File: src/rtl/madder_tree_acc.sv
// Pipelined adder-tree reduction of LENGTH lanes per beat, with optional multi-beat
// accumulation closed by in_last. Valid/ready flow control; all stages stall together.
module madder_tree_acc #(
  parameter int unsigned DATA_WIDTH = 16,
  parameter int unsigned LENGTH     = 64,
  parameter logic [31:0] PIPELINE   = 32'b001001,
  parameter bit          SIGNED     = 1'b1,
  parameter int unsigned ACC_EXTRA  = 8,
  localparam int unsigned NUM_LAYERS = $clog2(LENGTH),
  localparam int unsigned P          = 2 ** NUM_LAYERS,
  localparam int unsigned TW         = DATA_WIDTH + NUM_LAYERS,
  localparam int unsigned ACC_WIDTH  = TW + ACC_EXTRA
) (
  input  logic                             clk,
  input  logic                             rst_n,
  input  logic                             acc_en,
  input  logic                             in_valid,
  output logic                             in_ready,
  input  logic [LENGTH-1:0][DATA_WIDTH-1:0] in_data,
  input  logic                             in_last,
  output logic                             out_valid,
  input  logic                             out_ready,
  output logic [ACC_WIDTH-1:0]             out_data,
  output logic                             out_ovf
);

  // Bits above TW that must be set when sign-extending a tree result into the accumulator.
  localparam logic [ACC_WIDTH-1:0] ExtMask =
    ~((ACC_WIDTH'(1) << TW) - ACC_WIDTH'(1));

  logic adv;
  logic out_valid_q, out_valid_d;

  // Single global advance: every stage moves only when the output slot can take a result.
  assign adv      = !out_valid_q || out_ready;
  assign in_ready = adv;

  logic [P-1:0][DATA_WIDTH-1:0] lanes;

  // Zero-pad the lane vector up to the next power of two.
  always_comb begin
    lanes = '0;
    lanes[LENGTH-1:0] = in_data;
  end

  for (genvar i = 0; i < NUM_LAYERS; i++) begin : g_layer
    localparam int unsigned N  = P >> (i + 1);
    localparam int unsigned CW = DATA_WIDTH + i;

    logic [2*N-1:0][CW-1:0] child;
    logic                   child_vld, child_lst;
    logic [N-1:0][CW:0]     sum;
    logic [N-1:0][CW:0]     node;
    logic                   node_vld, node_lst;

    if (i == 0) begin : g_src
      assign child     = lanes;
      assign child_vld = in_valid;
      assign child_lst = in_last;
    end else begin : g_prev
      assign child     = g_layer[i-1].node;
      assign child_vld = g_layer[i-1].node_vld;
      assign child_lst = g_layer[i-1].node_lst;
    end

    // Pairwise add with one bit of growth; extension follows the arithmetic mode.
    always_comb begin
      sum = '0;
      for (int k = 0; k < N; k++) begin
        sum[k] = {SIGNED & child[2*k][CW-1], child[2*k]}
               + {SIGNED & child[2*k+1][CW-1], child[2*k+1]};
      end
    end

    if (PIPELINE[i]) begin : g_reg
      logic [N-1:0][CW:0] node_q;
      logic               vld_q, lst_q;

      // Registered layer with its valid/last shadow bits, frozen while stalled.
      always_ff @(posedge clk or negedge rst_n) begin
        if (!rst_n) begin
          node_q <= '0;
          vld_q  <= 1'b0;
          lst_q  <= 1'b0;
        end else if (adv) begin
          node_q <= sum;
          vld_q  <= child_vld;
          lst_q  <= child_lst;
        end
      end

      assign node     = node_q;
      assign node_vld = vld_q;
      assign node_lst = lst_q;
    end else begin : g_comb
      assign node     = sum;
      assign node_vld = child_vld;
      assign node_lst = child_lst;
    end
  end

  logic [TW-1:0] t_sum;
  logic          t_vld, t_lst;

  assign t_sum = g_layer[NUM_LAYERS-1].node[0];
  assign t_vld = g_layer[NUM_LAYERS-1].node_vld;
  assign t_lst = g_layer[NUM_LAYERS-1].node_lst;

  logic [ACC_WIDTH-1:0] acc_q, acc_d, out_data_q, out_data_d;
  logic [ACC_WIDTH-1:0] s_ext, op_a, nxt;
  logic [ACC_WIDTH:0]   sum_c;
  logic                 ovf_acc_q, ovf_acc_d, acc_empty_q, acc_empty_d;
  logic                 out_ovf_q, out_ovf_d, add_ovf, ovf_nxt;

  // Accumulator stage: extend tree result, add to running sum, route to output on close.
  always_comb begin
    s_ext = ACC_WIDTH'(t_sum);
    if (SIGNED && t_sum[TW-1]) begin
      s_ext = s_ext | ExtMask;
    end
    // First beat of a group adds to zero so a stale accumulator cannot leak in.
    op_a  = acc_empty_q ? '0 : acc_q;
    sum_c = {1'b0, op_a} + {1'b0, s_ext};
    nxt   = sum_c[ACC_WIDTH-1:0];
    if (SIGNED) begin
      add_ovf = (op_a[ACC_WIDTH-1] == s_ext[ACC_WIDTH-1]) &&
                (nxt[ACC_WIDTH-1] != op_a[ACC_WIDTH-1]);
    end else begin
      add_ovf = sum_c[ACC_WIDTH];
    end
    ovf_nxt = (!acc_empty_q && ovf_acc_q) || add_ovf;

    acc_d       = acc_q;
    ovf_acc_d   = ovf_acc_q;
    acc_empty_d = acc_empty_q;
    out_data_d  = out_data_q;
    out_ovf_d   = out_ovf_q;
    out_valid_d = out_valid_q;
    if (out_valid_q && out_ready) begin
      out_valid_d = 1'b0;
    end
    if (adv && t_vld) begin
      if (!acc_en || t_lst) begin
        out_data_d  = nxt;
        out_ovf_d   = ovf_nxt;
        out_valid_d = 1'b1;
        acc_empty_d = 1'b1;
      end else begin
        acc_d       = nxt;
        ovf_acc_d   = ovf_nxt;
        acc_empty_d = 1'b0;
      end
    end
  end

  // Accumulator and output registers; reset drops any partial group.
  always_ff @(posedge clk or negedge rst_n) begin
    if (!rst_n) begin
      acc_q       <= '0;
      ovf_acc_q   <= 1'b0;
      acc_empty_q <= 1'b1;
      out_data_q  <= '0;
      out_ovf_q   <= 1'b0;
      out_valid_q <= 1'b0;
    end else begin
      acc_q       <= acc_d;
      ovf_acc_q   <= ovf_acc_d;
      acc_empty_q <= acc_empty_d;
      out_data_q  <= out_data_d;
      out_ovf_q   <= out_ovf_d;
      out_valid_q <= out_valid_d;
    end
  end

  assign out_valid = out_valid_q;
  assign out_data  = out_data_q;
  assign out_ovf   = out_ovf_q;

endmodule
File: config.mk
export PLATFORM = asap7
export DESIGN_NAME = madder_tree_acc
export DESIGN_NICKNAME = d
export VERILOG_FILES = /design/src/rtl/madder_tree_acc.sv
export SDC_FILE = /design/constraint.sdc
export NUM_CORES = 2
export LEC_CHECK = 0
export BUFFER_PORTS_ARGS = -buffer_cell BUFx4_ASAP7_75t_R
export CAP_MARGIN = 20
export CORE_MARGIN = 0.5
export CORE_UTILIZATION = 30
export CORNER = TC
export CTS_BUF_LIST = BUFx16f_ASAP7_75t_R
export DETAILED_ROUTE_END_ITERATION = 6
export GPL_ROUTABILITY_DRIVEN = 0
export PLACE_DENSITY = 0.47
export SLEW_MARGIN = 30
export SYNTH_ARGS = -nofsm -noshare
export SYNTH_HDL_FRONTEND = slang
export SYNTH_SLANG_ARGS = --single-unit
File: constraint.sdc
# times in ps, capacitances in fF
create_clock -name clk -period 1310 [get_ports clk]
set_input_delay 393 -clock clk [delete_from_list [all_inputs] [get_ports clk]]
set_output_delay 393 -clock clk [all_outputs]
set_load 0.5 [all_outputs]
==> metrics.yaml <==
timing:
  period_needed_ps: 1033
  rsz0062_at_grt: "no"
  drv_slew: 0
  clock-skew-final_ps: 12.39
  final-hold-violation-count: 0
  final_total_negative_setup_slack_ps: 0
  max_freq_mhz: 968.3
  layout_worst_path_cycle_share: 0.7884
  setup_viol: 0
  max_slew.worst_pin.slew_ps: 226.3
  worst_slew_margin_rel: 0.2927
logic_synthesis:
  synth-compound-area-share: 0.1388
  flops_latches_synth: 692
  synth_largest_area_cell: "DFFASRHQNx1_ASAP7_75t_R"
  yosys-top-cells-area: "DFFASRHQNx1_ASAP7_75t_R, FAx1_ASAP7_75t_R, XNOR2x2_ASAP7_75t_R"
  synth_sequential_area_ratio: 0.3097
  post_synth_xor_area_fraction: 0.1034
  yosys_warnings: 1
  synth_adder_area_share: 0.2437
  synth_top_area_frac: 0.3097
  yosys.cell_types.count: 43
  syn-cell-area_um2: 846.9
  synth_comb_area_leader: "adder cells"
  post_synth_and_or_nand_nor_area_fraction: 0.1244
  netlist_instances: 6023
  syn_area_per_cell_um2: 0.1406
routing:
  remaining_drc_errors: 0
  count_of_routing_violations_after_the_opening_detailed_route_iteration: 1460
  routed_wire_length_per_instance_um: 2.800
  vias_per_cell: 6.840
  drt_pre_antenna_iters: 4
  route.vias.total: 56820
  totalWireLength_mm: 23.26
  ant_nets: 0
worst_setup_path:
  critPathArrivalTime_ps: 1101
  critical_path_class: "in2reg"
  critical_path.endpoint: "g_layer[0].g_reg.node_q[168]"
  critPathRequiredTime_ps: 1378
  critical-path-slowest-cell: "FAx1_ASAP7_75t_R"
  setup.reg_to_reg.worst_slack_ps: 337
  critPathLaunchType: "input port"
  worstSetupStartpoint: "in_data[288]"
  reg2reg_from: "g_layer[0].g_reg.node_q[24]"
  ff2ff_path_depth: 18
  worst_path_largest_cell_delay_ps: 53
  worst-path-max-fanout: 2
  end_kind: "flop"
  critPathTopFamily: "adder cells"
  worstPathBufferInverterCount: 9
  worstReg2RegEnd: "g_layer[3].g_reg.node_q[19]"
  cpMostUsedCell: "FAx1_ASAP7_75t_R"
  critical_path_depth: 27
floorplan:
  dieWidth_um: 54.13
  floorplan_row_count: 196
  pin_count: 1063
  die_area_um2: 2930
  initial_utilization: 0.3015
  floorplan.core_area_um2: 2809
  dieHeight_um: 54.13
placed_design:
  placement.io_buffers: 1062
  detailedPlacementHpwl_mm: 19.65
  dpl_cell_area_um2: 993.7
finish:
  nFillCells: 13750
  layout-drive-gt1-share: 0.3788
  num_antenna_cells: 0
  synthToLayoutAreaGrowth_pct: 19.88
  final_area_um2: 1015
  design.final.nets: 9500
outcome:
  run_status: "completed"
worst_hold_path:
  holdCritPathClass: "reg2reg"
clock_tree:
  cts.clk_slew.worst_paths_ps: 15
  cts.sink_count: 692
  holdBufCountCts: 0
  htree_num_levels: 2
  cts_setup_buffers: 0
  tritoncts.num_buffers: 45
  clock_path_buffers: 3
  clock_latency_ps: 93
  post_cts_resize_count: 0
  root_buffer: "BUFx16f_ASAP7_75t_R"
  tritoncts_clock_tree: "done"
global_route:
  grt_start_max_net_pins: 167
  grt_util_m4: 0.02749
  wire_length_of_the_first_global_routing_pass_mm: 33.99
  groute.layer.m2.usage: 0.2327
  grt.overflow.total: 0
  globalRoutem3Util: 0.1790
  first_global_vias: 54630
  groute.usage.overall: 0.09494
  globalRoute.busiestLayer: "M2"
flow_run:
  maxCapViolations: 0
[flip-flops by register name, indices dropped and copies added (netlist names)]
signal	cells
g_layer.g_reg.node_q	624
acc_q	30
out_data	30
g_layer.g_reg.lst_q	2
g_layer.g_reg.vld_q	2
acc_empty_q	1
out_ovf	1
out_valid	1
ovf_acc_q	1
[cells in the mapped netlist]
library cell,number
DFFASRHQNx1_ASAP7_75t_R,692
AO33x2_ASAP7_75t_R,1
AO22x1_ASAP7_75t_R,11
INVx1_ASAP7_75t_R,1211
OAI22x1_ASAP7_75t_R,8
AO211x2_ASAP7_75t_R,12
OA222x2_ASAP7_75t_R,5
AOI21x1_ASAP7_75t_R,210
OA22x2_ASAP7_75t_R,9
AND5x1_ASAP7_75t_R,4
NOR2x1_ASAP7_75t_R,211
AO31x2_ASAP7_75t_R,9
NAND3x1_ASAP7_75t_R,8
AND4x2_ASAP7_75t_R,1
OA211x2_ASAP7_75t_R,47
AOI22x1_ASAP7_75t_R,2
NAND2x1_ASAP7_75t_R,307
AO21x1_ASAP7_75t_R,379
BUFx2_ASAP7_75t_R,191
BUFx3_ASAP7_75t_R,2
AND4x1_ASAP7_75t_R,15
OA221x2_ASAP7_75t_R,10
AOI211x1_ASAP7_75t_R,14
AND2x2_ASAP7_75t_R,427
TIEHIx1_ASAP7_75t_R,1
OR2x2_ASAP7_75t_R,48
AND3x1_ASAP7_75t_R,56
OR4x1_ASAP7_75t_R,22
OA31x2_ASAP7_75t_R,14
AO32x1_ASAP7_75t_R,10
AOI221x1_ASAP7_75t_R,6
AO221x1_ASAP7_75t_R,23
NOR3x1_ASAP7_75t_R,13
MAJx2_ASAP7_75t_R,347
OA21x2_ASAP7_75t_R,252
OAI21x1_ASAP7_75t_R,43
XOR2x2_ASAP7_75t_R,122
XNOR2x1_ASAP7_75t_R,1
BUFx6f_ASAP7_75t_R,4
OR3x1_ASAP7_75t_R,56
FAx1_ASAP7_75t_R,788
XNOR2x2_ASAP7_75t_R,423
OR5x1_ASAP7_75t_R,8
[worst reg2reg max path, stage delays in order (launching register included)]
cell and delay (ps):
DFFASRHQNx1_ASAP7_75t_R 65, INVx1_ASAP7_75t_R 22, FAx1_ASAP7_75t_R 89, FAx1_ASAP7_75t_R 70, INVx1_ASAP7_75t_R 25, FAx1_ASAP7_75t_R 74, FAx1_ASAP7_75t_R 173, OA211x2_ASAP7_75t_R 85
AO21x1_ASAP7_75t_R 31, OR5x1_ASAP7_75t_R 48, AO32x1_ASAP7_75t_R 30, AND2x2_ASAP7_75t_R 22, OA211x2_ASAP7_75t_R 35, OR2x2_ASAP7_75t_R 28, MAJx2_ASAP7_75t_R 31, MAJx2_ASAP7_75t_R 31
AO221x1_ASAP7_75t_R 31, XNOR2x2_ASAP7_75t_R 33, OA21x2_ASAP7_75t_R 23
[worst min path at each step]
stage / startpoint / end / slack, ps / cells after the start
finish: g_layer[3].g_reg.node_q[2] / g_layer[3].g_reg.node_q[2] / 57 / 1
global route: g_layer[3].g_reg.node_q[2] / g_layer[3].g_reg.node_q[2] / 60 / 1
CTS: g_layer[3].g_reg.node_q[2] / g_layer[3].g_reg.node_q[2] / 57 / 1
detailed placement: g_layer[3].g_reg.node_q[2] / g_layer[3].g_reg.node_q[2] / 57 / 1
global placement: g_layer[3].g_reg.node_q[2] / g_layer[3].g_reg.node_q[2] / 57 / 1
floorplan: g_layer[3].g_reg.node_q[2] / g_layer[3].g_reg.node_q[2] / 55 / 1
[layout make-up]
cell class,count,area (um^2),area share
Clock buffer,45,14.43,0.01422
Clock inverter,37,3.558,0.003504
Inverter,1211,53.03,0.05223
Multi-Input combinational cell,3922,516.9,0.5091
Sequential cell,692,262.3,0.2584
Tap cell,590,17.20,0.01695
Tie cell,692,30.27,0.02981
Timing Repair Buffer,1118,117.5,0.1158
[cell usage in the layout (no fill, tap or decap), drive strengths merged, types with 22 or more instances in the layout]
master	count
AND2	427
AND3	56
AO21	379
AO221	23
AOI21	210
BUF	1163
DFFASRHQN	692
FA	788
INV	1245
MAJ	347
NAND2	307
NOR2	211
OA21	252
OA211	47
OAI21	43
OR2	48
OR3	56
OR4	22
TIEHI	692
XNOR2	424
XOR2	122
[cell families after synthesis]
group / count (synthesis)
flip-flops: 692
AND/OR/NAND/NOR: 1176
XOR/XNOR: 546
adder cells (fa/ha/maj): 1135
other: 1
AO/OA/AOI/OAI: 1065
buffers and inverters: 1408
[stage by stage]
step	cells	util	hold WS, ps	setup slack (ps)
after floorplan	6714	-	54.76	282.6
after global placement	8208	0.3533	56.83	147.8
after detailed placement	8215	0.3537	57.42	163.0
after CTS	8297	0.3602	56.94	271.1
after global routing	8307	0.3614	59.52	232.0
final	8307	0.3614	56.56	277.2
[layer usage]
layer | vias to the layer above | wire, um
M1 | 19670 | -
M5 | 10 | 1290
M6 | 0 | 6
M2 | 33430 | 9492
M4 | 886 | 1823
M3 | 2821 | 10650
M7 | - | 0
Power is left out: the tool's default activity adds up to more than one toggle a clock period on the data nets, which glitch-free logic cannot reach.
